[config.mk]
export PLATFORM = asap7
export DESIGN_NAME = hpb_cfg_rx_sync
export DESIGN_NICKNAME = d
export VERILOG_FILES = /design/src/rtl/hpb_cfg_rx_sync.sv
export SDC_FILE = /design/constraint.sdc
export NUM_CORES = 1
export LEC_CHECK = 0
export BUFFER_PORTS_ARGS = -buffer_cell BUFx4_ASAP7_75t_R
export CORE_MARGIN = 0.5
export CORE_UTILIZATION = 50
export CORNER = TC
export CTS_CLUSTER_DIAMETER = 30
export DETAILED_ROUTE_END_ITERATION = 12
export PLACE_DENSITY = 0.8
export RECOVER_POWER = 100
export SLEW_MARGIN = 20
export SYNTH_ARGS = -nofsm -noshare
export SYNTH_HDL_FRONTEND = slang
export SYNTH_SLANG_ARGS = --single-unit
[constraint.sdc]
# times in ps, capacitances in fF
create_clock -name clk -period 633 [get_ports clk]
set_clock_uncertainty 20 [all_clocks]
set_input_delay 63.3 -clock clk [delete_from_list [all_inputs] [get_ports clk]]
set_output_delay 63.3 -clock clk [all_outputs]
set_load 5 [all_outputs]
[src/rtl/hpb_cfg_rx_sync.sv]
// -----------------------------------------------------------------------------
// hpb_cfg_rx_sync
//
// Receive side of the host configuration path, living in the core clock
// domain. The host drives a 4-phase req/ack handshake and holds async_data
// stable for as long as async_req is high. async_req is passed through a
// SYNC_STAGES flop chain. A rising synchronised request captures async_data
// into a small FIFO, and the FIFO is presented to the strategy core as a
// valid/accept stream.
//
// Ports:
//   clk               core clock
//   reset_n           asynchronous active-low reset (all flops, incl. sync chain)
//   async_req         host request level, unsynchronised
//   async_data        host data, stable while async_req=1 (never synchronised)
//   async_ack         registered ack level back to the host domain
//   out_config_valid  FIFO non-empty
//   out_config_data   FIFO head word
//   out_config_accept core consumes the head when valid & accept
//   fifo_level        current occupancy, 0..DEPTH
//   xfer_count        completed captures, wraps modulo 2^CNT_WIDTH
// -----------------------------------------------------------------------------
module hpb_cfg_rx_sync #(
  parameter int DATA_WIDTH  = 32,
  parameter int SYNC_STAGES = 2,   // legal 2..4
  parameter int DEPTH       = 4,   // power of 2, >= 2
  parameter int CNT_WIDTH   = 16
) (
  input  logic                       clk,
  input  logic                       reset_n,
  input  logic                       async_req,
  input  logic [DATA_WIDTH-1:0]      async_data,
  output logic                       async_ack,
  output logic                       out_config_valid,
  output logic [DATA_WIDTH-1:0]      out_config_data,
  input  logic                       out_config_accept,
  output logic [$clog2(DEPTH):0]     fifo_level,
  output logic [CNT_WIDTH-1:0]       xfer_count
);

  localparam int PTR_W = $clog2(DEPTH);
  localparam int LVL_W = PTR_W + 1;

  typedef enum logic [0:0] {
    ST_IDLE     = 1'b0,
    ST_WAIT_LOW = 1'b1
  } state_e;

  // ---------------------------------------------------------------------------
  // Request synchroniser
  // ---------------------------------------------------------------------------
  logic [SYNC_STAGES-1:0] sync_q;
  logic                   req_s;

  // NOTE: sequential state is updated with non-blocking assignments only, so
  // every flop samples the pre-edge value of its neighbours.
  always_ff @(posedge clk or negedge reset_n) begin
    if (!reset_n) begin
      sync_q <= '0;
    end else begin
      sync_q <= {sync_q[SYNC_STAGES-2:0], async_req};
    end
  end

  assign req_s = sync_q[SYNC_STAGES-1];

  // ---------------------------------------------------------------------------
  // Handshake FSM
  // ---------------------------------------------------------------------------
  state_e state_q, state_d;
  logic   ack_q, ack_d;
  logic   push;
  logic   pop;

  logic [LVL_W-1:0] level_q, level_d;

  // Full check looks at the registered level only: a pop in the same cycle
  // does not free a slot for this edge's capture.
  logic fifo_full;
  assign fifo_full = (level_q == LVL_W'(DEPTH));

  // NOTE: every signal written here gets a default first, so no path through
  // the case statement can leave it unassigned and infer a latch.
  always_comb begin
    state_d = state_q;
    ack_d   = ack_q;
    push    = 1'b0;
    unique case (state_q)
      ST_IDLE: begin
        if (req_s && !fifo_full) begin
          push    = 1'b1;
          ack_d   = 1'b1;
          state_d = ST_WAIT_LOW;
        end
      end
      ST_WAIT_LOW: begin
        // Only a synchronised low request returns to IDLE, so one handshake
        // can produce at most one capture.
        if (!req_s) begin
          ack_d   = 1'b0;
          state_d = ST_IDLE;
        end
      end
      default: begin
        state_d = ST_IDLE;
        ack_d   = 1'b0;
      end
    endcase
  end

  always_ff @(posedge clk or negedge reset_n) begin
    if (!reset_n) begin
      state_q <= ST_IDLE;
      ack_q   <= 1'b0;
    end else begin
      state_q <= state_d;
      ack_q   <= ack_d;
    end
  end

  // ---------------------------------------------------------------------------
  // FIFO
  // ---------------------------------------------------------------------------
  logic [DATA_WIDTH-1:0] mem_q [DEPTH];
  logic [PTR_W-1:0]      wr_ptr_q, wr_ptr_d;
  logic [PTR_W-1:0]      rd_ptr_q, rd_ptr_d;
  logic [CNT_WIDTH-1:0]  cnt_q, cnt_d;

  // Accept on an empty FIFO is ignored.
  assign pop = (level_q != '0) && out_config_accept;

  always_comb begin
    wr_ptr_d = wr_ptr_q;
    rd_ptr_d = rd_ptr_q;
    level_d  = level_q;
    cnt_d    = cnt_q;
    // Pointers are PTR_W bits wide and DEPTH is a power of 2, so the
    // increment wraps DEPTH-1 -> 0 by itself.
    if (push) begin
      wr_ptr_d = wr_ptr_q + 1'b1;
      cnt_d    = cnt_q + 1'b1;
    end
    if (pop) begin
      rd_ptr_d = rd_ptr_q + 1'b1;
    end
    unique case ({push, pop})
      2'b10:   level_d = level_q + 1'b1;
      2'b01:   level_d = level_q - 1'b1;
      default: level_d = level_q;  // idle, or push and pop together
    endcase
  end

  always_ff @(posedge clk or negedge reset_n) begin
    if (!reset_n) begin
      wr_ptr_q <= '0;
      rd_ptr_q <= '0;
      level_q  <= '0;
      cnt_q    <= '0;
    end else begin
      wr_ptr_q <= wr_ptr_d;
      rd_ptr_q <= rd_ptr_d;
      level_q  <= level_d;
      cnt_q    <= cnt_d;
    end
  end

  // NOTE: the storage array is reset as well, because the head word
  // out_config_data has to read 0 straight out of reset.
  always_ff @(posedge clk or negedge reset_n) begin
    if (!reset_n) begin
      for (int i = 0; i < DEPTH; i++) begin
        mem_q[i] <= '0;
      end
    end else if (push) begin
      mem_q[wr_ptr_q] <= async_data;
    end
  end

  // ---------------------------------------------------------------------------
  // Outputs: all from registered state, no input-to-output paths
  // ---------------------------------------------------------------------------
  assign async_ack        = ack_q;
  assign out_config_valid = (level_q != '0);
  assign out_config_data  = mem_q[rd_ptr_q];
  assign fifo_level       = level_q;
  assign xfer_count       = cnt_q;

endmodule
==> impl_metrics.toml, run 1 <==
[sta]
slew_headroom = 0.05515
rsz0062_at_grt = "false"
clock.fmax_mhz = 2214
drv_slew = 0
setup_viol = 0
period_share = 0.7137
tns_ps = 0
worst_slack_ps = 181.2
timing.hold.ws_ps = 5.979
hold_viol = 0
max_slew.worst_pin.slew_ps = 302.4
layout_min_cycle_time_ps = 451.8

[routing]
drt-m2-wl_um = 718
postRouteAntennaNets = 0
drtIter0Drc = 304
vias = 7476
wl_m3_um = 990
avgViaCountPerCell = 6.434
wl_m4_um = 199
dr.pass1.iters = 4
wirelength_um = 1947
post-route-drc-count = 0
wire_per_inst_um = 1.676

[final_layout]
drive_gt1_frac = 0.2519
fin_nets = 1075
utilization = 0.6125
antennaDiodeCount = 0
area_growth_pct = 21.17
fillCellCount = 1172
final_area_um2 = 135.6
multiInputGateArea_um2 = 45.01
ff_latch_area_um2 = 58.76

[critical_path]
crit_type = "flip-flop to primary output"
cp.required_ps = 550
start_kind = "flip-flop"
cp-end-kind = "primary output"
arrival_ps = 368
critPathMaxFanout = 32

[synthesis]
synth_area_leaders = "DFFASRHQNx1 (53%), AO21x1 (15%), NOR2x1 (10%)"
synth_largest_area_cell = "DFFASRHQNx1"
syn_area_per_cell_um2 = 0.1438
yosysWarningCount = 1
netlist_instances = 778
synth_seq_cells = 155
netlist_area_um2 = 111.9
synth_cell_types = 26
synth-seq-area-share = 0.5252
yosys.area.top_type_share = 0.5252

[floorplan]
start_util = 0.5055
rows = 55
dieWidth_um = 15.96
io_pins = 89
die_h_um = 15.96
die_area_um2 = 254.7
core_um2 = 221.3

[placement]
gp_congestion = 0.5422
placed_area_um2 = 127.6
dp_slack_ps = 244.0
dp.final_hpwl_um = 1207
port_buffers = 88

[power]
pwr-share-clk = 0.163
netSwitchingFraction = 0.3818
p_sw_w = 0.0005995
power.share.combinational = 0.492
seq_power_share = 0.345
cell_internal_pwr_w = 0.0009705
peakVddDrop_uv = 3635
p_leak_nw = 90.29
powerDensity_nw_per_um2 = 11580

[clock_tree]
cts_made_buffers = 17
cts-root-buf = "BUFx4"
clock_latency_ps = 85
cts_tree = "done"
clk_pin_slew_ps = 18
cts_num_sinks = 155
cts_max_level = 4
cts_buffer_depth = 2

[global_route]
grt_first_pass_wirelength_um = 3197
grtUsageTotal = 0.09825
grt_remaining_overflow = 0
grt_start_max_net_pins = 101
first_global_vias = 6992

[run]
cap_viol_max_count = 0

[min_path]
hp-class = "input pin to flip-flop"

[status]
outcome = "finished clean"
## area by class of cell
class	instances	area share
timing repair buffer	138	0.09390
clock inverter	11	0.007744
tie	155	0.05002
clock buffer	21	0.02947
tap	110	0.02366
inverter	91	0.02969
multi-input combinational	481	0.3320
sequential	155	0.4335
## layer usage
metal	global-route usage	up-vias
M7	0	-
M6	0	0
M5	0.02388	2
M4	0.02733	61
M3	0.2038	444
M2	0.2266	4099
M1	-	2870
## sequential cells by signal, summed over array words and instances (netlist names)
register,flops
async_ack,1
xfer_count,16
mem_q,128
wr_ptr_q,2
sync_q,2
rd_ptr_q,2
state_q,1
fifo_level,3
## stage by stage
step                      power (W)  std cells
after floorplan            0.001153        932
after detailed placement   0.001317       1088
final                      0.001570       1162
after CTS                  0.001576       1155
after global placement     0.001309       1088
after global routing       0.001626       1162
## critical path: stages, from the launching register on
cell and delay [ps]:
DFFASRHQNx1 59, INVx1 79, OA211x2 84, AO21x1 27, BUFx4 33
## what timing repair did
| action | in CTS | in global routing |
|---|---|---|
| setup buffers | 0 | 0 |
| endpoints found under the hold margin | 96 | 57 |
| hold buffers | 35 | 5 |
| gates resized for setup | 0 | 0 |
## power by group through the flow
stage	sequential [W]	clock [W]	combinational [W]
6_report	0.000541	0.000256	0.000773
5_1_grt	0.000549	0.000267	0.000809
4_1_cts	0.000542	0.000258	0.000776
3_5_place_dp	0.000548	0	0.000769
3_3_place_gp	0.000546	0	0.000763
2_1_floorplan	0.000539	0	0.000614
## placed cells by master, fill, tap and decap left out
cell         count
OR3x1           11
INVx5            2
NOR2x1         131
BUFx6f           1
NAND2x1         35
BUFx3            2
XOR2x2           1
INVx1           90
BUFx10          17
BUFx2           48
XNOR2x1          3
OR4x2            2
INVx4            5
OR5x1            1
AO21x1         192
INVx3            2
OA21x2           4
BUFx4           89
AOI22x1          2
XNOR2x2         15
OAI21x1          1
OA211x2         34
DFFASRHQNx1    155
AND2x2          34
OR2x2            3
TIEHIx1        155
AND3x1           6
BUFx8            2
AO211x2          1
OR4x1            5
INVx6            3
## Yosys cell counts (all sizes together)
master,instances
AO21,192
DFFASRHQN,155
NOR2,131
INV,91
BUF,50
NAND2,35
AND2,34
OA211,34
XNOR2,18
OR3,11
OR4,7
AND3,6
OA21,4
OR2,3
AOI22,2
AO211,1
OAI21,1
OR5,1
TIEHI,1
XOR2,1
## cells by family (layout without fill, tap and decap cells)
family	Yosys count	in the layout	share of synthesized area
AO/OA/AOI/OAI	234	234	0.1950
buffers and inverters	141	261	0.07155
flip-flops	155	155	0.5252
XOR/XNOR	19	19	0.02763
other	1	155	0.0003910
AND/OR/NAND/NOR	228	228	0.1802
## worst paths after layout
| check | start | endpoint | slack [ps] | depth (start not counted) |
|---|---|---|---|---|
| min reg2reg | sync_q[0] | sync_q[1] | 27 | 1 |
| min | async_data[9] | mem_q[9] | 6 | 3 |
| max reg2reg | fifo_level[0] | mem_q[51] | 209 | 6 |
| max in group asynchronous | reset_n | mem_q[48] | 203 | 6 |
| min in group asynchronous | reset_n | mem_q[24] | 7 | 4 |
| max | rd_ptr_q[1] | out_config_data[2] | 181 | 4 |
No activity file was read; power rests on OpenSTA's default activity.
==> inputs of run 2 (changes only) <==
--- a/config.mk
+++ b/config.mk
@@ -5,13 +5,14 @@
 export SDC_FILE = /design/constraint.sdc
 export NUM_CORES = 1
 export LEC_CHECK = 0
+export ABC_AREA = 1
 export BUFFER_PORTS_ARGS = -buffer_cell BUFx4_ASAP7_75t_R
 export CORE_MARGIN = 0.5
 export CORE_UTILIZATION = 50
 export CORNER = TC
 export CTS_CLUSTER_DIAMETER = 30
 export DETAILED_ROUTE_END_ITERATION = 12
-export PLACE_DENSITY = 0.8
+export PLACE_DENSITY = 0.83
 export RECOVER_POWER = 100
 export SLEW_MARGIN = 20
 export SYNTH_ARGS = -nofsm -noshare
==> constraint.sdc (replaced) <==
# times in ps, capacitances in fF
create_clock -name clk -period 395 [get_ports clk]
set_clock_uncertainty 20 [all_clocks]
set_input_delay 39.5 -clock clk [delete_from_list [all_inputs] [get_ports clk]]
set_output_delay 39.5 -clock clk [all_outputs]
set_load 5 [all_outputs]
==> impl_metrics.toml, run 2 <==
[routing]
vias = 7649
avgViaCountPerCell = 6.600
highest_layer = "M5"
postRouteAntennaNets = 0
wl_m3_um = 1045
wire_per_inst_um = 1.754
wirelength_um = 2033
drtIter0Drc = 172
drt-m2-wl_um = 767
wl_m4_um = 187
dr.pass1.iters = 4
post-route-drc-count = 0

[critical_path]
start_kind = "flip-flop"
crit_end = "out_config_data[12]"
crit_family = "buffers and inverters"
cp_slowest_cell = "DFFASRHQNx1"
cp-end-kind = "primary output"
cp.depth = 5
reg2reg_depth = 7
cp.required_ps = 336
arrival_ps = 331
slowest_delay_ps = 71
critPathMaxFanout = 65
crit_type = "flip-flop to primary output"
r2r-end = "mem_q[19]"
path_buf_inv = 2
r2r_start = "fifo_level[0]"
r2r_setup_slack_ps = 25
path_cells = "BUFx6f, AO21x1, AO21x1, NAND2x1, BUFx4"
startpoint = "rd_ptr_q[1]"
cpMostUsedCell = "AO21x1"

[placement]
place_inst = 1048
dp.final_hpwl_um = 1228
gp_congestion = 0.5311
placed_area_um2 = 127.7
dp_slack_ps = 62.68
port_buffers = 88

[floorplan]
dieWidth_um = 16.05
core_um2 = 222.9
io_pins = 89
die_h_um = 16.05
die_area_um2 = 257.7
start_util = 0.5082
rows = 55

[power]
p_leak_nw = 91.70
finalPower_w = 0.002654
powerDensity_nw_per_um2 = 19200
peakVddDrop_uv = 6221

[global_route]
grt_first_pass_wirelength_um = 3390
grt_remaining_overflow = 0
first_global_vias = 7217
grtUsageTotal = 0.09882
grt_start_max_net_pins = 156

[sta]
period_share = 0.9891
hold_viol = 0
drv_slew = 156
worst_slack_ps = 4.295
slew_headroom = -1.236
clock.fmax_mhz = 2559
layout_min_cycle_time_ps = 390.7
max_slew.worst_pin.slew_ps = 715.4
setup_viol = 0
rsz0062_at_grt = "true"

[synthesis]
synth-main-ff-cell = "DFFASRHQNx1"
post-synth-top-count-cell = "DFFASRHQNx1"
yosysWarningCount = 1
synth_top_cells_by_count = "DFFASRHQNx1 (155), NOR2x1 (149), AO21x1 (148), AO21x2 (112), NAND2x1 (39)"
synth_largest_area_cell = "DFFASRHQNx1"
syn_area_per_cell_um2 = 0.1552
ys_async_sr_fraction = 1.000
synth_seq_cells = 155
netlist_instances = 730
synth-seq-area-share = 0.5186
netlist_area_um2 = 113.3
synth_cell_types = 26
yosys.area.top_type_share = 0.5186
synth_area_leaders = "DFFASRHQNx1 (52%), NOR2x1 (12%), AO21x1 (11%)"

[clock_tree]
cts-root-buf = "BUFx4"
clock_latency_ps = 85
clk_pin_slew_ps = 16
cts_buffer_depth = 2
cts_tree = "done"
cts_max_level = 4
cts_num_sinks = 155
cts_made_buffers = 17
postCtsSetupBuffers = 0

[status]
violations = "max-capacitance violations, max-slew violations"
outcome = "finished, violations left"

[final_layout]
utilization = 0.6199
multiInputGateArea_um2 = 46.70
largest_reg_flops = 128
antennaDiodeCount = 0
area_growth_pct = 21.98
ff_latch_area_um2 = 58.76
drive_gt1_frac = 0.3365
layout_common_cells = "DFFASRHQNx1 (155), TIEHIx1 (155), NOR2x1 (150), AO21x1 (148), AO21x2 (112)"
regMostFlops = "mem_q"
fin_nets = 1072
final_cells = 1159
fillCellCount = 1127
final_area_um2 = 138.2

[run]
cap_viol_max_count = 1

[min_path]
hp-class = "input pin to flip-flop"
-- run 2: cell types whose count changed after synthesis, moves of 12 or more --
cell / change
AO21x2: +112
NOR2x1: +18
XNOR2x2: -15
BUFx12f: +12
OA211x2: -34
AO21x1: -44
BUFx2: -15
INVx1: -60
AND2x2: -29
XOR2x2: +14
-- run 2: cell type report --
class / instances / area share
Sequential cell: 155 / 0.4251
Multi-Input combinational cell: 494 / 0.3379
Timing Repair Buffer: 181 / 0.1172
Tie cell: 155 / 0.04906
Clock buffer: 24 / 0.03218
Tap cell: 110 / 0.02321
Inverter: 32 / 0.01034
Clock inverter: 8 / 0.004958
-- run 2: per-layer routing --
metal,global-route usage,vias up
M6,0,0
M1,-,2861
M3,0.2006,466
M4,0.02816,56
M7,0,-
M5,0.01976,0
M2,0.2373,4266
-- run 2: report_power, final --
group / total (W) / leakage [nW] / internal [W] / switching, W
Combinational: 0.00138 / 58.8 / 0.000695 / 0.000686
Clock: 0.000417 / 7.29 / 0.000237 / 0.000180
Sequential: 0.000856 / 25.6 / 0.000708 / 0.000147
Total: 0.00265 / 91.7 / 0.00164 / 0.00101
-- run 2: timing repair --
action	in CTS	in global routing
endpoints found under the setup margin	32	32
hold buffers	71	8
hold endpoints to repair	285	19
gates resized for setup	2	3
-- run 2: per-stage QoR --
stage               setup TNS [ps]  hold slack, ps
floorplan                        0          -1.663
finish                           0           2.680
global placement                 0           27.11
CTS                              0          0.8536
detailed placement               0           27.45
global route               -0.4725          0.1908
-- run 2: worst min path at each step --
stage | start | slack [ps] | cells past startpoint | endpoint
after floorplan | reset_n | -2 | 0 | async_ack
after CTS | async_data[2] | 0.9 | 4 | mem_q[66]
after global placement | sync_q[0] | 27 | 1 | sync_q[1]
after global routing | async_data[24] | 0.2 | 4 | mem_q[120]
after detailed placement | sync_q[0] | 27 | 1 | sync_q[1]
final | async_data[31] | 3 | 4 | mem_q[63]
-- run 2: logic make-up (layout without fill, tap and decap cells) --
family,Yosys count,after routing,synth area share
AOI/OAI and AO/OA,272,272,0.2275
DFF,155,155,0.5186
buffers and inverters,80,245,0.06782
and+or+nand+nor,207,207,0.1645
other,1,155,0.0003861
xor gates and xnor gates,15,15,0.02123
-- run 2: worst register-to-register path: cells and delay by family (launching register included) --
kind                   cells  stage delay [ps]
buffers and inverters      2               85
flip-flops                 1               75
AND/OR/NAND/NOR            3              108
AO/OA/AOI/OAI              2               72
==> inputs of run 3 (changes only) <==
--- a/config.mk
+++ b/config.mk
@@ -5,7 +5,7 @@
 export SDC_FILE = /design/constraint.sdc
 export NUM_CORES = 1
 export LEC_CHECK = 0
-export ABC_AREA = 1
+export ABC_AREA = 0
 export BUFFER_PORTS_ARGS = -buffer_cell BUFx4_ASAP7_75t_R
 export CORE_MARGIN = 0.5
 export CORE_UTILIZATION = 50
==> impl_metrics.toml, run 3 (synthesis results as in run 1) <==
[final_layout]
regMostFlops = "mem_q"
area_growth_pct = 25.91
layout_common_cells = "AO21x1 (192), DFFASRHQNx1 (155), TIEHIx1 (155), NOR2x1 (131), BUFx2 (111)"
antennaDiodeCount = 0
final_area_um2 = 140.9
fin_nets = 1141
final_common_cell = "AO21x1"
largest_reg_flops = 128
drive_gt1_frac = 0.2970

[routing]
wirelength_um = 2052
vias = 7761
drt-m2-wl_um = 730
postRouteAntennaNets = 0
wl_m3_um = 1071
wl_m4_um = 216
post-route-drc-count = 0
dr.pass1.iters = 3
avgViaCountPerCell = 6.320
wire_per_inst_um = 1.671
drtIter0Drc = 227

[floorplan]
rows = 55
die_area_um2 = 254.7
start_util = 0.5055
die_h_um = 15.96
dieWidth_um = 15.96
core_um2 = 221.3
io_pins = 89

[sta]
tns_ps = 0
layout_min_cycle_time_ps = 386.0
rsz0062_at_grt = "false"
clock.fmax_mhz = 2591
hold_viol = 0
max_slew.worst_pin.slew_ps = 288.8
period_share = 0.9772
slew_headroom = 0.09752
setup_viol = 0
drv_slew = 0

[clock_tree]
cts-root-buf = "BUFx4"
cts_buffer_depth = 2
cts_tree = "done"
cts_num_sinks = 155
cts_max_level = 4
clock_latency_ps = 83
clk_pin_slew_ps = 17
cts_made_buffers = 17
postCtsSetupBuffers = 0

[global_route]
grtUsageTotal = 0.1028
first_global_vias = 7307
grt_start_max_net_pins = 73
grt_remaining_overflow = 0
grt_first_pass_wirelength_um = 3353

[critical_path]
arrival_ps = 327
critPathMaxFanout = 72
crit_type = "flip-flop to primary output"
r2r_start = "fifo_level[2]"
path_cells = "BUFx8, NOR2x1, AO21x1, AO21x1, BUFx4"
cp-end-kind = "primary output"
crit_family = "buffers and inverters"
cp.required_ps = 336
cpMostUsedCell = "AO21x1"
cp_slowest_cell = "DFFASRHQNx1"
slowest_delay_ps = 63
startpoint = "rd_ptr_q[0]"
start_kind = "flip-flop"
path_buf_inv = 2

[placement]
port_buffers = 88
gp_congestion = 0.5335
dp.final_hpwl_um = 1252
placed_area_um2 = 128.5

[min_path]
hp-class = "input pin to flip-flop"
hold_start = "async_data[18]"

[power]
powerDensity_nw_per_um2 = 18000
peakVddDrop_uv = 6856
p_leak_nw = 95.64
finalPower_w = 0.002535

[run]
cap_viol_max_count = 0

[status]
outcome = "finished clean"
[run 3: cell types whose count changed in the layout (fill, tap and decap cells not counted), moves of 5 or more]
cell and delta:
OA211x2 +34, AO21x1 +44, OR4x1 +5, OR3x1 +11, XOR2x2 -14, INVx1 +58
AOI21x1 -5, NAND2x1 -5, BUFx2 +26, XNOR2x2 +15, NOR2x1 -19, AO21x2 -112
AND2x2 +30
[run 3: final cells by class]
class	instances	area, um^2
timing repair buffer	204	17.82
tie	155	6.780
multi-input combinational	481	45.01
fill	1092	80.47
clock inverter	11	1.225
sequential	155	58.76
clock buffer	21	4.024
inverter	91	4.039
tap	110	3.208
[run 3: power breakdown]
| part | switching, W | internal (W) | total (W) | leakage [nW] |
|---|---|---|---|---|
| clock network | 0.000189 | 0.000223 | 0.000412 | 7.17 |
| registers | 0.000149 | 0.000721 | 0.000870 | 26.0 |
| logic | 0.000631 | 0.000623 | 0.00125 | 62.5 |
| total | 0.000969 | 0.00157 | 0.00254 | 95.6 |
[run 3: timing repair]
item                       in CTS  in global routing
gates resized for setup         1                  2
setup endpoints to repair       5                 22
hold buffers                   78                 24
hold endpoints to repair      170                 61
[run 3: worst paths after layout]
path / end / slack (ps) / cells past startpoint
setup / recovery: out_config_data[11] / 9 / 5
hold / removal: mem_q[18] / 4 / 4
min in group asynchronous: xfer_count[3] / 38 / 5
hold reg to reg: sync_q[1] / 27 / 1
max in group asynchronous: mem_q[17] / 222 / 5
setup reg to reg: mem_q[13] / 34 / 5
[run 3: worst register-to-register path, delay by kind of cell (launching register included)]
| kind | cells | stage delay, ps |
|---|---|---|
| AOI/OAI and AO/OA | 2 | 87 |
| buffers and inverters | 1 | 78 |
| DFF | 1 | 89 |
| and+or+nand+nor | 2 | 78 |
[run 3: per-stage QoR]
step | hold slack (ps) | util | worst slack, ps | std cells
2_1_floorplan | -1.663 | - | 74.65 | 932
3_3_place_gp | 26.98 | 0.5806 | 64.04 | 1094
3_5_place_dp | 27.48 | 0.5806 | 62.70 | 1094
4_1_cts | 0.09329 | 0.6301 | 1.667 | 1204
5_1_grt | 0.3004 | 0.6364 | 0.1240 | 1228
6_report | 3.836 | 0.6364 | 9.000 | 1228
[run 3: per-layer routing]
| layer | GRT usage | vias up |
|---|---|---|
| M4 | 0.02622 | 52 |
| M5 | 0.01979 | 2 |
| M2 | 0.2419 | 4235 |
| M3 | 0.2152 | 468 |
| M6 | 0 | 0 |
| M7 | 0 | - |
| M1 | - | 3004 |
